[src/rtl/cpu_exec_rw_unit.sv]
// CPU execution/transfer unit: ALU, internal word-bus mux and the
// motherboard read/write handshake controller.
module cpu_exec_rw_unit #(
   parameter int WORD_WIDTH = 32,
   parameter int FLAG_WIDTH = 5
) (
   input  logic                  i_clk,
   input  logic                  i_rst_n,
   // ALU
   input  logic                  i_alu_oe,
   input  logic [3:0]            i_alu_opcode,
   input  logic [WORD_WIDTH-1:0] i_alu_a,
   input  logic [WORD_WIDTH-1:0] i_alu_b,
   input  logic                  i_alu_carry,
   output logic [WORD_WIDTH-1:0] o_alu_out,
   output logic [FLAG_WIDTH-1:0] o_alu_flags,
   // internal bus
   input  logic [2:0]            i_bus_sel,
   input  logic [WORD_WIDTH-1:0] i_t1_out,
   input  logic [WORD_WIDTH-1:0] i_t2_out,
   input  logic [WORD_WIDTH-1:0] i_dbg_in,
   output logic [WORD_WIDTH-1:0] o_bus_out,
   // read/write request side
   input  logic                  i_rw_req,
   input  logic                  i_rw_dir,
   input  logic [WORD_WIDTH-1:0] i_rw_addr,
   input  logic [WORD_WIDTH-1:0] i_rw_wdata,
   output logic                  o_rw_busy,
   output logic                  o_rw_done,
   output logic [WORD_WIDTH-1:0] o_rd_data,
   // motherboard side
   output logic [WORD_WIDTH-1:0] o_mobo_ctrl,
   input  logic [WORD_WIDTH-1:0] i_mobo_stat,
   output logic [WORD_WIDTH-1:0] o_mobo_addr,
   output logic [WORD_WIDTH-1:0] o_mobo_wdata,
   input  logic [WORD_WIDTH-1:0] i_mobo_rdata
);

   localparam int MSB = WORD_WIDTH - 1;

   localparam logic [3:0] OP_ADD = 4'd0;
   localparam logic [3:0] OP_ADC = 4'd1;
   localparam logic [3:0] OP_SUB = 4'd2;
   localparam logic [3:0] OP_SBB = 4'd3;
   localparam logic [3:0] OP_AND = 4'd4;
   localparam logic [3:0] OP_OR  = 4'd5;
   localparam logic [3:0] OP_XOR = 4'd6;
   localparam logic [3:0] OP_NOT = 4'd7;
   localparam logic [3:0] OP_SHL = 4'd8;
   localparam logic [3:0] OP_SHR = 4'd9;
   localparam logic [3:0] OP_SAR = 4'd10;
   localparam logic [3:0] OP_PSA = 4'd11;
   localparam logic [3:0] OP_PSB = 4'd12;
   localparam logic [3:0] OP_INC = 4'd13;
   localparam logic [3:0] OP_DEC = 4'd14;
   localparam logic [3:0] OP_CMP = 4'd15;

   localparam logic [WORD_WIDTH-1:0] CMD_NONE  = WORD_WIDTH'(0);
   localparam logic [WORD_WIDTH-1:0] CMD_READ  = WORD_WIDTH'(1);
   localparam logic [WORD_WIDTH-1:0] CMD_WRITE = WORD_WIDTH'(2);
   localparam logic [WORD_WIDTH-1:0] STAT_IDLE = WORD_WIDTH'(0);
   localparam logic [WORD_WIDTH-1:0] STAT_DONE = WORD_WIDTH'(2);

   // ------------------------------------------------------------------
   // ALU
   // ------------------------------------------------------------------
   logic [WORD_WIDTH:0]   w_a_ext;
   logic [WORD_WIDTH:0]   w_b_ext;
   logic [WORD_WIDTH:0]   w_cin_ext;
   logic [WORD_WIDTH:0]   w_one_ext;
   logic [WORD_WIDTH:0]   w_ext;
   logic [WORD_WIDTH-1:0] w_fres;
   logic [WORD_WIDTH-1:0] w_res;
   logic                  w_c;
   logic                  w_v;

   assign w_a_ext   = {1'b0, i_alu_a};
   assign w_b_ext   = {1'b0, i_alu_b};
   assign w_cin_ext = {{WORD_WIDTH{1'b0}}, i_alu_carry};
   assign w_one_ext = {{WORD_WIDTH{1'b0}}, 1'b1};

   // w_fres is the value the flags describe; for CMP it is the difference
   // while the visible result stays operand a.
   always_comb begin
      w_ext  = '0;
      w_fres = '0;
      w_c    = 1'b0;
      w_v    = 1'b0;
      case (i_alu_opcode)
         OP_ADD, OP_ADC: begin
            w_ext  = w_a_ext + w_b_ext +
                     ((i_alu_opcode == OP_ADC) ? w_cin_ext : '0);
            w_fres = w_ext[MSB:0];
            w_c    = w_ext[WORD_WIDTH];
            w_v    = (i_alu_a[MSB] == i_alu_b[MSB]) &&
                     (w_fres[MSB] != i_alu_a[MSB]);
         end
         OP_SUB, OP_SBB, OP_CMP: begin
            w_ext  = w_a_ext - w_b_ext -
                     ((i_alu_opcode == OP_SBB) ? w_cin_ext : '0);
            w_fres = w_ext[MSB:0];
            w_c    = w_ext[WORD_WIDTH];
            w_v    = (i_alu_a[MSB] != i_alu_b[MSB]) &&
                     (w_fres[MSB] != i_alu_a[MSB]);
         end
         OP_AND: w_fres = i_alu_a & i_alu_b;
         OP_OR:  w_fres = i_alu_a | i_alu_b;
         OP_XOR: w_fres = i_alu_a ^ i_alu_b;
         OP_NOT: w_fres = ~i_alu_a;
         OP_SHL: begin
            w_fres = {i_alu_a[MSB-1:0], 1'b0};
            w_c    = i_alu_a[MSB];
         end
         OP_SHR: begin
            w_fres = {1'b0, i_alu_a[MSB:1]};
            w_c    = i_alu_a[0];
         end
         OP_SAR: begin
            w_fres = {i_alu_a[MSB], i_alu_a[MSB:1]};
            w_c    = i_alu_a[0];
         end
         OP_PSA: w_fres = i_alu_a;
         OP_PSB: w_fres = i_alu_b;
         OP_INC: begin
            w_ext  = w_a_ext + w_one_ext;
            w_fres = w_ext[MSB:0];
            w_c    = w_ext[WORD_WIDTH];
            w_v    = !i_alu_a[MSB] && w_fres[MSB];
         end
         OP_DEC: begin
            w_ext  = w_a_ext - w_one_ext;
            w_fres = w_ext[MSB:0];
            w_c    = w_ext[WORD_WIDTH];
            w_v    = i_alu_a[MSB] && !w_fres[MSB];
         end
         default: w_fres = '0;
      endcase
   end

   assign w_res       = (i_alu_opcode == OP_CMP) ? i_alu_a : w_fres;
   assign o_alu_out   = i_alu_oe ? w_res : '0;
   assign o_alu_flags = {~^w_fres[7:0], w_v, w_fres[MSB], (w_fres == '0), w_c};

   // ------------------------------------------------------------------
   // Internal word bus
   // ------------------------------------------------------------------
   logic [WORD_WIDTH-1:0] r_rd_data;
   logic [WORD_WIDTH-1:0] r_mobo_addr;

   always_comb begin
      o_bus_out = '0;
      case (i_bus_sel)
         3'd1:    o_bus_out = i_t1_out;
         3'd2:    o_bus_out = i_t2_out;
         3'd3:    o_bus_out = o_alu_out;
         3'd4:    o_bus_out = r_rd_data;
         3'd5:    o_bus_out = r_mobo_addr;
         3'd6:    o_bus_out = i_dbg_in;
         default: o_bus_out = '0;
      endcase
   end

   // ------------------------------------------------------------------
   // Read/write handshake FSM
   //   state      | meaning
   //   ST_IDLE    | no transaction; accepts i_rw_req, latches addr/data/dir
   //   ST_WAIT    | waiting for motherboard IDLE before issuing command
   //   ST_ACTIVE  | command driven; waiting for motherboard DONE
   //   ST_RELEASE | command dropped; waiting for motherboard IDLE, then done
   // ------------------------------------------------------------------
   typedef enum logic [1:0] {
      ST_IDLE,
      ST_WAIT,
      ST_ACTIVE,
      ST_RELEASE
   } rw_state_t;

   rw_state_t             r_state;
   logic                  r_dir;
   logic                  r_busy;
   logic                  r_done;
   logic [WORD_WIDTH-1:0] r_mobo_ctrl;
   logic [WORD_WIDTH-1:0] r_mobo_wdata;

   always_ff @(posedge i_clk or negedge i_rst_n) begin
      if (!i_rst_n) begin
         r_state      <= ST_IDLE;
         r_dir        <= 1'b0;
         r_busy       <= 1'b0;
         r_done       <= 1'b0;
         r_mobo_ctrl  <= CMD_NONE;
         r_mobo_addr  <= '0;
         r_mobo_wdata <= '0;
         r_rd_data    <= '0;
      end else begin
         r_done <= 1'b0;
         case (r_state)
            ST_IDLE: begin
               if (i_rw_req) begin
                  r_dir        <= i_rw_dir;
                  r_mobo_addr  <= i_rw_addr;
                  r_mobo_wdata <= i_rw_wdata;
                  r_busy       <= 1'b1;
                  r_state      <= ST_WAIT;
               end
            end
            ST_WAIT: begin
               if (i_mobo_stat == STAT_IDLE) begin
                  r_mobo_ctrl <= r_dir ? CMD_WRITE : CMD_READ;
                  r_state     <= ST_ACTIVE;
               end
            end
            ST_ACTIVE: begin
               if (i_mobo_stat == STAT_DONE) begin
                  r_mobo_ctrl <= CMD_NONE;
                  if (!r_dir) begin
                     r_rd_data <= i_mobo_rdata;
                  end
                  r_state <= ST_RELEASE;
               end
            end
            ST_RELEASE: begin
               if (i_mobo_stat == STAT_IDLE) begin
                  r_done  <= 1'b1;
                  r_busy  <= 1'b0;
                  r_state <= ST_IDLE;
               end
            end
            default: begin
               r_mobo_ctrl <= CMD_NONE;
               r_busy      <= 1'b0;
               r_state     <= ST_IDLE;
            end
         endcase
      end
   end

   assign o_rw_busy    = r_busy;
   assign o_rw_done    = r_done;
   assign o_rd_data    = r_rd_data;
   assign o_mobo_ctrl  = r_mobo_ctrl;
   assign o_mobo_addr  = r_mobo_addr;
   assign o_mobo_wdata = r_mobo_wdata;

endmodule

[config.mk]
export PLATFORM = asap7
export DESIGN_NAME = cpu_exec_rw_unit
export DESIGN_NICKNAME = d
export VERILOG_FILES = /design/src/rtl/cpu_exec_rw_unit.sv
export SDC_FILE = /design/constraint.sdc
export NUM_CORES = 1
export LEC_CHECK = 0
export BUFFER_PORTS_ARGS = -buffer_cell BUFx2_ASAP7_75t_R
export CAP_MARGIN = 20
export CORE_MARGIN = 3
export CORE_UTILIZATION = 40
export CORNER = TC
export DETAILED_ROUTE_END_ITERATION = 8
export PLACE_DENSITY = 0.63
export SYNTH_ARGS = -nofsm -noshare
export SYNTH_HDL_FRONTEND = slang
export SYNTH_SLANG_ARGS = --single-unit
[constraint.sdc]
# times in ps, capacitances in fF
create_clock -name i_clk -period 710 [get_ports i_clk]
set_input_delay 0 -clock i_clk [delete_from_list [all_inputs] [get_ports i_clk]]
set_output_delay 0 -clock i_clk [all_outputs]
set_load 5 [all_outputs]
# After elaboration in Yosys (flattened, before gate mapping)
# Cells that the tools add are included.
word_totals:
  wordCells: 95
  in_bits: 301
  out_inout_bits: 199
  register_bits: 133
op_classes:
  n_addsub: 6
  eq_ne: 33
  n_bitwise: 5
  n_reduce_logical: 21
  n_mux: 22
ops:
  columns: ["cell", "n"]
  rows:
  - ["$pmux 32 s13", 1]
  - ["$pmux 32 s6", 1]
  - ["$mux 32", 4]
  - ["$logic_not 32->1", 2]
  - ["$pmux 32 s2", 1]
  - ["$add 32x1->33 const B", 1]
  - ["$add 32x32->33", 1]
  - ["$add 33x1->33", 1]
  - ["$sub 32x1->33 const B", 1]
  - ["$sub 32x32->33", 1]
  - ["$sub 33x1->33", 1]
  - ["$and 32x32->32", 1]
  - ["$eq 32x2->1 const B", 1]
  - ["$eq 4x4->1 const B", 8]
  - ["$not 32->32", 1]
  - ["$or 32x32->32", 1]
  - ["$xor 32x32->32", 1]
  - ["$eq 4x3->1 const B", 4]
  - ["$mux 2", 5]
  - ["$eq 3x3->1 const B", 3]
  - ["$reduce_and 3->1", 3]
  - ["$eq 4x2->1 const B", 2]
  - ["$ne 2x2->1 const B", 4]
  - ["$pmux 2 s4", 1]
  - ["other kinds (22)", 37]

# Longest topological paths before layout
# Gate-level depths: netlist of run 1.
logic_depth:
  word_depth: 7
  depth_mapped: 19
  ltp_nobuf: 16

# Worst setup path before layout of run 1
# OpenSTA, ideal clock, no wires.
synth_timing:
  path_kind: "input port to output port"
  startpoint: "input i_alu_opcode[1]"
  endpoint: "output o_alu_flags[1]"
  n_path_buf: 4
  arrival_ps: 598.6
  setup_slack_ps: 111.4
  stages: 18
  cell_sequence: "BUFx3 > BUFx2 > BUFx2 > BUFx2 > OR4x1 > FAx1 > FAx1 > INVx1 > MAJx2 > OA21x2 > NOR2x1 > XNOR2x2 > AOI221x1 > AND5x1 > AND5x1 > AND5x1 > AND4x1 > AND5x2"
synth_between:
  elab_chain_cells: 5
  word_cells_on_any_way: 24
  cone_classes: "2 x add/sub; 15 x eq/ne; 3 x mux; 4 x reduce/logical"
synth_rtl:
  columns: ["element", "line", "source"]
  rows:
  - ["from (decl)", "11", "input logic [3:0] i_alu_opcode,"]
  - ["$eq 4x2->1 / $eq 4x1->1 (equally long branches)", null, null]
  - ["$mux 1 (on tied branches)", "100, 92", null]
  - ["$sub 33x1->33 / $add 33x1->33 (equally long branches)", "99, 91", null]
  - ["$pmux 32 s13 *", "89", "case (i_alu_opcode)"]
  - ["$logic_not 32->1 *", "142", "assign o_alu_flags = {~^w_fres[7:0], w_v, w_fres[MSB], (w_fres == '0), w_c};"]
  - ["to (decl)", "16", "output logic [FLAG_WIDTH-1:0] o_alu_flags,"]
# Every way passes the cells marked *; elsewhere a longest branch is shown, timed or not.

# Worst setup path in the final report of run 1
layout_timing:
  startpoint: "input i_alu_opcode[0]"
  endpoint: "output o_alu_flags[1]"
# The elaborated chain is that of the path after synthesis.

==> results of run 1 <==
routing by layer:
metal / up-vias / track usage [%]
M7: - / 0
M6: 10 / 0.285
M5: 37 / 7.12
M4: 530 / 8.19
M3: 3176 / 24.5
M2: 14985 / 28.2
M1: 9431 / -
worst max path at each step:
stage                                from              to  slack (ps)  cells after the start
after floorplan           i_alu_opcode[1]  o_alu_flags[1]         111                     18
after CTS                 i_alu_opcode[0]  o_alu_flags[1]         106                     14
after global routing      i_alu_opcode[0]  o_alu_flags[1]          79                     14
after global placement    i_alu_opcode[0]  o_alu_flags[1]         113                     14
after detailed placement  i_alu_opcode[0]  o_alu_flags[1]         106                     14
final                     i_alu_opcode[0]  o_alu_flags[1]          77                     14
repair_timing:
action / CTS / global route
hold buffers: 229 / 0
hold endpoints to repair: 141 / 0
resized for setup: 0 / 0
per-stage QoR:
step	util (%)	setup WS, ps	cells	cell area [um2]	hold WS [ps]
6_report	48.4	77.3	3154	309	3.57
5_1_grt	48.4	79.3	3154	309	0.448
4_1_cts	48.4	106	3154	309	0.458
3_5_place_dp	45.4	106	2909	290	23.2
3_3_place_gp	45.4	113	2909	290	24.2
2_1_floorplan	-	111	2431	265	-21.2
state kept, by name, summed over array words and instances, names as in the netlist:
name / count
r_state: 2
r_dir: 1
o_rw_done: 1
o_mobo_ctrl: 2
o_rw_busy: 1
o_mobo_addr: 32
o_mobo_wdata: 32
o_rd_data: 32
cell type report:
cell class | instances | area share (%)
well taps | 233 | 2.20
tie cells | 133 | 1.88
flip-flops and latches | 103 | 12.6
clock inverters | 7 | 0.405
multi-input cells | 1739 | 62.3
clock buffers | 9 | 0.509
inverters | 207 | 2.94
repair buffers | 723 | 17.2
cell usage in the layout, fill, tap and decap left out, types with 44 or more instances in the layout:
master,netlist,routed
NAND2x1,142,142
BUFx2,239,697
XNOR2x2,119,119
DFFASRHQNx1,103,103
AND2x2,201,201
OR3x1,87,87
AO21x1,271,271
INVx1,206,205
TIEHIx1,1,103
OA211x2,97,97
OA21x2,118,118
AOI21x1,45,45
NOR2x1,47,47
AO32x1,44,44
AND3x1,75,75
AO221x1,57,57
worst max-delay path: cells and delay by family:
kind | cells | cell delay [ps]
simple gates | 9 | 444
buf+inv | 3 | 83
compound gates | 2 | 76
power by group through the flow:
| stage | Sequential (uW) | Combinational [uW] | Clock [uW] |
|---|---|---|---|
| after floorplan | 115 | 375 | 0 |
| after global placement | 115 | 470 | 0 |
| after detailed placement | 115 | 472 | 0 |
| after CTS | 111 | 492 | 126 |
| after global routing | 111 | 513 | 131 |
| final | 111 | 499 | 126 |
logic make-up after synthesis:
kind of cell	Yosys count	synth area share (%)
compound gates	820	36.7
simple gates	728	26.0
buf+inv	456	10.7
xor+xnor	155	9.59
flops	103	15.1
fa+ha+maj	36	1.93
other cells	2	0.0337
==> results_dict.tcl, run 1 <==
set metrics [dict create \
    grt_pass1_wl_um 16500 \
    multi_input_area_um2 193 \
    min_period_over_period_pct 89.1 \
    drt-pass1-iter-count 6 \
    grt_start_max_net_pins 67 \
    post-route-min-period_ps 633 \
    wl_m4_um 2270 \
    startpoint_type "input pin" \
    wirelength_um 12100 \
    final.setup_skew_ps 5.95 \
    clockBufferDepth 2 \
    overflow 0 \
    max_stage_delay_ps 67 \
    netlist_area_um2 259 \
    area_growth_pct 19.3 \
    setup_viol 0 \
    min_to "r_state[0]$_DFFE_PN0P_" \
    yosysUniqueCellTypes 46 \
    p_per_area_nw_per_um2 2380 \
    insertion_delay_ps 62 \
    vias 28169 \
    wl_m2_um 3670 \
    hold_viol 0 \
    rsz0062_at_grt "false" \
    die_area_um2 990 \
    reg2reg_depth 6 \
    port_buffers 469 \
    synth.most_common_cell "AO21x1" \
    drive_gt1_share_pct 49.2 \
    route.antenna.remaining_nets 0 \
    wl_per_cell_um 3.84 \
    yosysTopAreaCellShare_pct 15.1 \
    arrival_ps 633 \
    crit_top_cell "AND5x1" \
    antennaDiodeCount 0 \
    path_class "input pin to output port" \
    ys_top_cells_by_area "DFFASRHQNx1, AO21x1, XNOR2x2, AND2x2, BUFx2" \
    cp_slowest_cell "AND3x1" \
    dp_hpwl_um 9910 \
    track_usage_pct 13.8 \
    yosysWarnings 1 \
    ir_drop_v 0.00110 \
    finalSetupTns_ps 0 \
    start_util_pct 40.6 \
    ff_latch_area_um2 39.0 \
    postSynthAreaPerCell_um2 0.113 \
    fillers 3555 \
    dieHeight_um 31.5 \
    async_flop_share_pct 100 \
    worst-path-max-fanout 33 \
    wl_m3_um 5080 \
    combPwrFrac_pct 67.8 \
    r2r_slack_ps 358 \
    final_max_slew_viol_count 0 \
    synth_top_cell_by_area "DFFASRHQNx1" \
    num_rows 93 \
    r2r-end "o_rd_data[3]$_DFFE_PN0P_" \
    synthTopCellsByCount "AO21x1, BUFx2, INVx1" \
    clk_pin_slew_ps 24 \
    sw_frac_of_total_pct 47.4 \
    ys_ff_latch 103 \
    viasPerCell 8.93 \
    cts_tree "built" \
    clk_root_buffer_cell "BUFx8" \
    worstPathRequired_ps 710 \
    min_path_type "input pin to register" \
    outcome "finished, final reports clean" \
    ys.flop_type "DFFASRHQNx1" \
    postCtsSetupRepairBufs 0 \
    power_switching_uw 348 \
    tightest_slew_ps 249 \
    path_cells "BUFx2 -> BUFx6f -> AND2x2 -> AND3x1 -> OR2x2 -> AO222x2 -> OR3x1 -> AOI221x1 -> AND5x1 -> AND5x1 -> AND5x1 -> AND4x1 -> AND5x2 -> BUFx2" \
    cts-buffers-inserted 9 \
    cts.sinks 103 \
    r2r_start "r_state[0]$_DFFE_PN0P_" \
    slew_headroom_pct 22.1 \
    drt_iter0_drc 912 \
    nets 3221 \
    clkPwrFrac_pct 17.1 \
    clock.fmax_mhz 1580 \
    io_pins 500 \
    seq_power_share_pct 15.1 \
    cap_viol_max_count 0 \
    cp-end-kind "output port" \
    hold_depth 4 \
    leakagePower_uw 0.257 \
    dieWidth_um 31.5 \
    core_area_um2 639 \
    seq_area_frac_synth_pct 15.1 \
    worstHoldStart "i_mobo_stat[1]" \
    grt_pass1_vias 23975 \
    drc_errors 0 \
    netlist_instances 2300 \
    power_uw 735 \
    gp_congestion 0.666 \
    p_int_uw 387 \
    h-tree-depth 3 \
]
(Power assumes the default switching activity.)
==> run 2: changes to the inputs <==
--- a/config.mk
+++ b/config.mk
@@ -5,6 +5,7 @@
 export SDC_FILE = /design/constraint.sdc
 export NUM_CORES = 1
 export LEC_CHECK = 0
+export ABC_AREA = 1
 export BUFFER_PORTS_ARGS = -buffer_cell BUFx2_ASAP7_75t_R
 export CAP_MARGIN = 20
 export CORE_MARGIN = 3
==> run 2 against run 1 <==
Critical path depth increased by 7; sequential cell count stayed put; sequential power increased by 14%; via count fell by 4.9%; clock power is 3% lower; synthesized area up 2.8%; synthesized cell count increased by 9.1%.
==> results_dict.tcl, run 2 <==
set metrics [dict create \
    async_flop_share_pct 100 \
    clk_pin_slew_ps 21 \
    final_max_slew_viol_count 0 \
    hold_viol 0 \
    path_buf_inv 6 \
    insertion_delay_ps 57 \
    crit_top_cell "INVx1" \
    cts_resized 0 \
    area_growth_pct 21.2 \
    grt_pass1_vias 23650 \
    wl_m4_um 1810 \
    clockBufferDepth 2 \
    core_area_um2 654 \
    grt_start_max_net_pins 132 \
    cap_viol_max_count 0 \
    cts-buffers-inserted 9 \
    slew_headroom_pct 9.83 \
    cts.sinks 103 \
    cp_slowest_cell "FAx1" \
    dp_hpwl_um 9140 \
    min_period_over_period_pct 76.0 \
    antennaDiodeCount 0 \
    ys_ff_latch 103 \
    post-route-util_pct 49.4 \
    die_area_um2 1010 \
    overflow 0 \
    postCtsSetupRepairBufs 0 \
    num_rows 94 \
    path_cells "BUFx2 -> INVx1 -> NAND2x1 -> OR3x1 -> FAx1 -> FAx1 -> NOR2x1 -> OAI21x1 -> NOR2x1 -> INVx1 -> NAND2x1 -> NAND3x1 -> INVx1 -> OA21x2 -> OA21x2 -> OAI21x1 -> NAND3x1 -> INVx1 -> AO21x1 -> OAI21x1 -> BUFx2" \
    power_uw 746 \
    dieWidth_um 31.8 \
    postSynthAreaPerCell_um2 0.106 \
    track_usage_pct 12.1 \
    worst-path-max-fanout 9 \
    wl_m3_um 4680 \
    route.antenna.remaining_nets 0 \
    p_per_area_nw_per_um2 2310 \
    io_pins 500 \
    ctsHoldBuffers 262 \
    max_stage_delay_ps 49 \
    dp_cells 3202 \
    rsz0062_at_grt "false" \
    seq_area_frac_synth_pct 14.6 \
    crit_cells 21 \
    h-tree-depth 3 \
    nets 3544 \
    worstPathRequired_ps 710 \
    netlist_area_um2 267 \
    setup_viol 0 \
    yosysTopAreaCellShare_pct 14.6 \
    ys_top_cells_by_area "DFFASRHQNx1, NOR2x1, AO21x1, NAND2x1, AOI21x1" \
    cp_top_family "simple AND/OR/NAND/NOR gates" \
    dieHeight_um 31.8 \
    synth_top_cell_by_area "DFFASRHQNx1" \
    path_class "input pin to output port" \
    drc_errors 0 \
    ir_drop_v 0.00139 \
    ys.flop_type "DFFASRHQNx1" \
    wl_m2_um 3530 \
    cts_tree "built" \
    post-route-min-period_ps 540 \
    synth.most_common_cell "INVx1" \
    outcome "finished, final reports clean" \
    clk_root_buffer_cell "BUFx8" \
    wl_per_cell_um 3.09 \
    drt_iter0_drc 513 \
    cp-end-kind "output port" \
    min_path_type "input pin to async pin" \
    yosysWarnings 1 \
    vias 26787 \
    drive_gt1_share_pct 33.2 \
    gp_congestion 0.647 \
    leakagePower_uw 0.259 \
    tightest_slew_ps 289 \
    final_cell_mix "BUFx2, INVx1, NOR2x1" \
    viasPerCell 7.70 \
    grt_pass1_wl_um 15000 \
    arrival_ps 540 \
    start_util_pct 40.8 \
    synthTopCellsByCount "INVx1, NOR2x1, AO21x1" \
    final_common_cell "BUFx2" \
    netlist_instances 2510 \
    yosysUniqueCellTypes 49 \
    finalSetupTns_ps 0 \
    layoutNonFillerInstCount 3480 \
    drt-pass1-iter-count 4 \
    startpoint_type "input pin" \
    final.setup_skew_ps 2.93 \
    clock.fmax_mhz 1850 \
    port_buffers 469 \
    wirelength_um 10800 \
    reg2reg_depth 5 \
]
run 2: changes by cell type in the layout (fill, tap and decap cells not counted), moves of 84 or more:
cell,previous run,this run
AND2x2,201,117
AOI21x1,45,166
INVx1,205,380
NAND2x1,142,249
NOR2x1,47,316
OA211x2,97,4
OAI21x1,41,150
XNOR2x2,119,27
run 2: kinds of logic (layout without fill, tap and decap cells):
family | count (synthesis) | after routing | synth area share, %
AND/OR/NAND/NOR | 969 | 969 | 35.1
AO/OA/AOI/OAI | 782 | 782 | 32.4
buffers and inverters | 555 | 1158 | 11.9
flip-flops | 103 | 103 | 14.6
XOR/XNOR | 90 | 90 | 5.42
adder cells (fa/ha/maj) | 9 | 9 | 0.552
other | 2 | 133 | 0.0328
run 2: cell type report:
type / count / area [um2]
Inverter: 394 / 18.0
Clock inverter: 6 / 0.816
Fill cell: 3558 / 331
Tie cell: 133 / 5.82
Tap cell: 236 / 6.88
Timing Repair Buffer: 748 / 54.9
Sequential cell: 103 / 39.0
Multi-Input combinational cell: 1850 / 196
Clock buffer: 10 / 1.78
run 2: power breakdown:
| group | internal, uW | leakage, uW | switching [uW] |
|---|---|---|---|
| logic | 188 | 0.236 | 309 |
| clock network | 54.4 | 0.00321 | 67.1 |
| registers | 127 | 0.0190 | 0.00000199 |
| total | 370 | 0.259 | 376 |
run 2: worst paths after layout:
kind	end	slack, ps	startpoint
max	o_bus_out[28]	170	i_alu_opcode[1]
min	o_mobo_addr[9]$_DFFE_PN0P_	4	i_rst_n
max reg2reg	o_mobo_wdata[30]$_DFFE_PN0P_	379	r_state[0]$_DFFE_PN0P_
min reg2reg	r_state[1]$_DFFE_PN0P_	67	r_state[1]$_DFFE_PN0P_
max in group asynchronous	o_rd_data[29]$_DFFE_PN0P_	637	i_rst_n
min in group i_clk	o_mobo_addr[16]$_DFFE_PN0P_	7	i_rw_addr[16]
run 2: routing by layer:
| metal | vias to the layer above | GRT usage [%] | share of wire (%) |
|---|---|---|---|
| M7 | - | 0 | 0 |
| M6 | 0 | 0 | 0 |
| M5 | 2 | 4.71 | 6.8 |
| M4 | 345 | 5.77 | 17 |
| M3 | 2503 | 23.0 | 44 |
| M2 | 14307 | 25.9 | 33 |
| M1 | 9630 | - | - |
run 2: stage by stage:
step	hold WS (ps)	cell area [um2]	setup WS, ps
2_1_floorplan	-21.2	272	243
3_3_place_gp	20.8	301	181
3_5_place_dp	20.1	301	178
4_1_cts	1.06	323	177
5_1_grt	3.87	323	146
6_report	4.49	323	170
run 2: worst min-delay path, stage by stage:
cell,delay [ps]
BUFx2,14
BUFx3,19
BUFx2,73
==> run 3: changes to the inputs <==
--- a/config.mk
+++ b/config.mk
@@ -12,7 +12,7 @@
 export CORE_UTILIZATION = 40
 export CORNER = TC
 export DETAILED_ROUTE_END_ITERATION = 8
-export PLACE_DENSITY = 0.63
+export PLACE_DENSITY = 0.65
 export SYNTH_ARGS = -nofsm -noshare
 export SYNTH_HDL_FRONTEND = slang
 export SYNTH_SLANG_ARGS = --single-unit
==> constraint.sdc (replaced) <==
# times in ps, capacitances in fF
create_clock -name i_clk -period 470 [get_ports i_clk]
set_input_delay 0 -clock i_clk [delete_from_list [all_inputs] [get_ports i_clk]]
set_output_delay 0 -clock i_clk [all_outputs]
set_load 5 [all_outputs]
==> run 3 against run 2 <==
Die area is the same; utilization up 2.1 points; first-iteration DRC count up 12%; via count rose by 1.6%; final cell count rose by 3.7%; worst hold slack is essentially flat; non-clock buffer count up 128; sequential share of layout area down 0.48 points; count of clock-buffer cells in the layout down 1; global-route usage grew 0.20 points.
==> results_dict.tcl, run 3 (synthesis results as in run 2) <==
set metrics [dict create \
    drive_gt1_share_pct 36.1 \
    grt_pass1_vias 24083 \
    cts-buffers-inserted 9 \
    wl_per_cell_um 3.03 \
    dieHeight_um 31.8 \
    drt_iter0_drc 576 \
    seq_power_share_pct 16.5 \
    ir_drop_v 0.00207 \
    combPwrFrac_pct 68.0 \
    core_area_um2 654 \
    route.antenna.remaining_nets 0 \
    top_layer "M6" \
    die_area_um2 1010 \
    io_pins 500 \
    cp_slowest_cell "FAx1" \
    arrival_ps 461 \
    startpoint_type "input pin" \
    hold_viol 0 \
    h-tree-depth 3 \
    max_stage_delay_ps 34 \
    gp_congestion 0.650 \
    min_period_over_period_pct 98.1 \
    sw_frac_of_total_pct 49.8 \
    port_buffers 469 \
    grt_start_max_net_pins 80 \
    clk_pin_slew_ps 21 \
    final_max_slew_viol_count 0 \
    clk_root_buffer_cell "BUFx8" \
    layout_setup_ws_ps 9.14 \
    slew_headroom_pct 38.7 \
    tightest_slew_ps 196 \
    min_path_type "input pin to register" \
    worst-path-max-fanout 5 \
    setup_viol 0 \
    finalSetupTns_ps 0 \
    dp_hpwl_um 9410 \
    place_area_um2 312 \
    drc_errors 0 \
    cap_viol_max_count 0 \
    area_growth_pct 26.3 \
    vias 27216 \
    path_cells "BUFx12f -> NOR2x2 -> INVx2 -> OR3x1 -> FAx1 -> INVx1 -> FAx1 -> NOR2x1 -> NOR2x1 -> INVx2 -> AND3x1 -> OAI21x1 -> NAND2x1 -> AO21x1 -> NOR2x1 -> OAI21x1 -> NAND3x1 -> INVx1 -> AO21x1 -> OAI21x1 -> BUFx3" \
    stdcell_area_um2 337 \
    outcome "finished, final reports clean" \
    antennaDiodeCount 0 \
    dp_slack_ps -24.5 \
    final.setup_skew_ps 3.57 \
    whs_ps 4.47 \
    worstPathRequired_ps 470 \
    wl_m3_um 4740 \
    track_usage_pct 12.3 \
    leakagePower_uw 0.279 \
    fillers 3539 \
    drt-pass1-iter-count 5 \
    viasPerCell 7.54 \
    final_common_cell "BUFx2" \
    insertion_delay_ps 58 \
    wirelength_um 10900 \
    wl_m4_um 1890 \
    overflow 0 \
    clock.fmax_mhz 2170 \
    num_rows 94 \
    dieWidth_um 31.8 \
    clkPwrFrac_pct 15.5 \
    rsz0062_at_grt "true" \
    p_int_uw 583 \
    start_util_pct 40.8 \
    power_uw 1160 \
    grt_pass1_wl_um 15300 \
    cts.sinks 103 \
    path_class "input pin to output port" \
    post-route-min-period_ps 461 \
    p_per_area_nw_per_um2 3460 \
    power_switching_uw 579 \
    wl_m2_um 3490 \
    cp-end-kind "output port" \
    final_cell_mix "BUFx2, INVx1, NOR2x1" \
    clockBufferDepth 2 \
    nets 3672 \
    cts_tree "built" \
]
==> run 3: changes by cell type in the layout (fill, tap and decap cells not counted), moves of 3 or more <==
cell	change
BUFx3	+132
BUFx2	-18
BUFx6f	+12
INVx1	-6
INVx2	+5
BUFx12f	+3
==> run 3: layout make-up <==
cell class	instances	area (um2)	area share, %
timing repair buffer	876	67.5	20.1
tap	236	6.88	2.04
multi-input combinational	1850	196	58.3
inverter	394	18.1	5.38
clock inverter	7	1.36	0.403
clock buffer	9	1.57	0.468
sequential	103	39.0	11.6
tie	133	5.82	1.73
==> run 3: what timing repair did <==
item	in CTS	in global routing
hold endpoints to repair	122	1
setup buffers	9	8
resized for setup	26	21
hold buffers	263	1
pin swaps	34	35
setup endpoints to repair	12	26
==> run 3: layer usage <==
layer | GRT usage, % | up-vias
M1 | - | 9885
M3 | 23.1 | 2486
M2 | 26.0 | 14462
M5 | 5.13 | 6
M7 | 0 | -
M6 | 0 | 0
M4 | 6.14 | 377
==> run 3: per-stage QoR <==
stage	util, %	cells
floorplan	-	2641
global placement	47.7	3313
detailed placement	47.7	3313
CTS	51.3	3601
global route	51.5	3608
finish	51.5	3608
==> run 3: final timing paths <==
check / start / to / slack, ps / cells past startpoint
hold reg to reg: r_state[1]$_DFFE_PN0P_ / r_state[1]$_DFFE_PN0P_ / 67 / 1
setup reg to reg: r_state[0]$_DFFE_PN0P_ / o_mobo_wdata[26]$_DFFE_PN0P_ / 116 / 5
min in group asynchronous: i_rst_n / o_mobo_addr[3]$_DFFE_PN0P_ / 9 / 5
hold / removal: i_mobo_stat[1] / o_rw_done$_DFF_PN0_ / 4 / 5
max in group asynchronous: i_rst_n / o_rd_data[27]$_DFFE_PN0P_ / 392 / 5
setup / recovery: i_alu_opcode[2] / o_bus_out[28] / 9 / 21
==> run 3: critical path, delay by kind of cell <==
kind	cells	cell delay [ps]
AND/OR/NAND/NOR	8	172
buffers and inverters	6	108
AO/OA/AOI/OAI	5	107
adder cells (fa/ha/maj)	2	67
==> run 3: power by group through the flow <==
stage          sequential, uW  clock, uW  combinational, uW
2_1_floorplan             198          0                572
3_3_place_gp              198          0                738
3_5_place_dp              198          0                743
4_1_cts                   192        182                779
5_1_grt                   192        189                822
6_report                  192        180                791
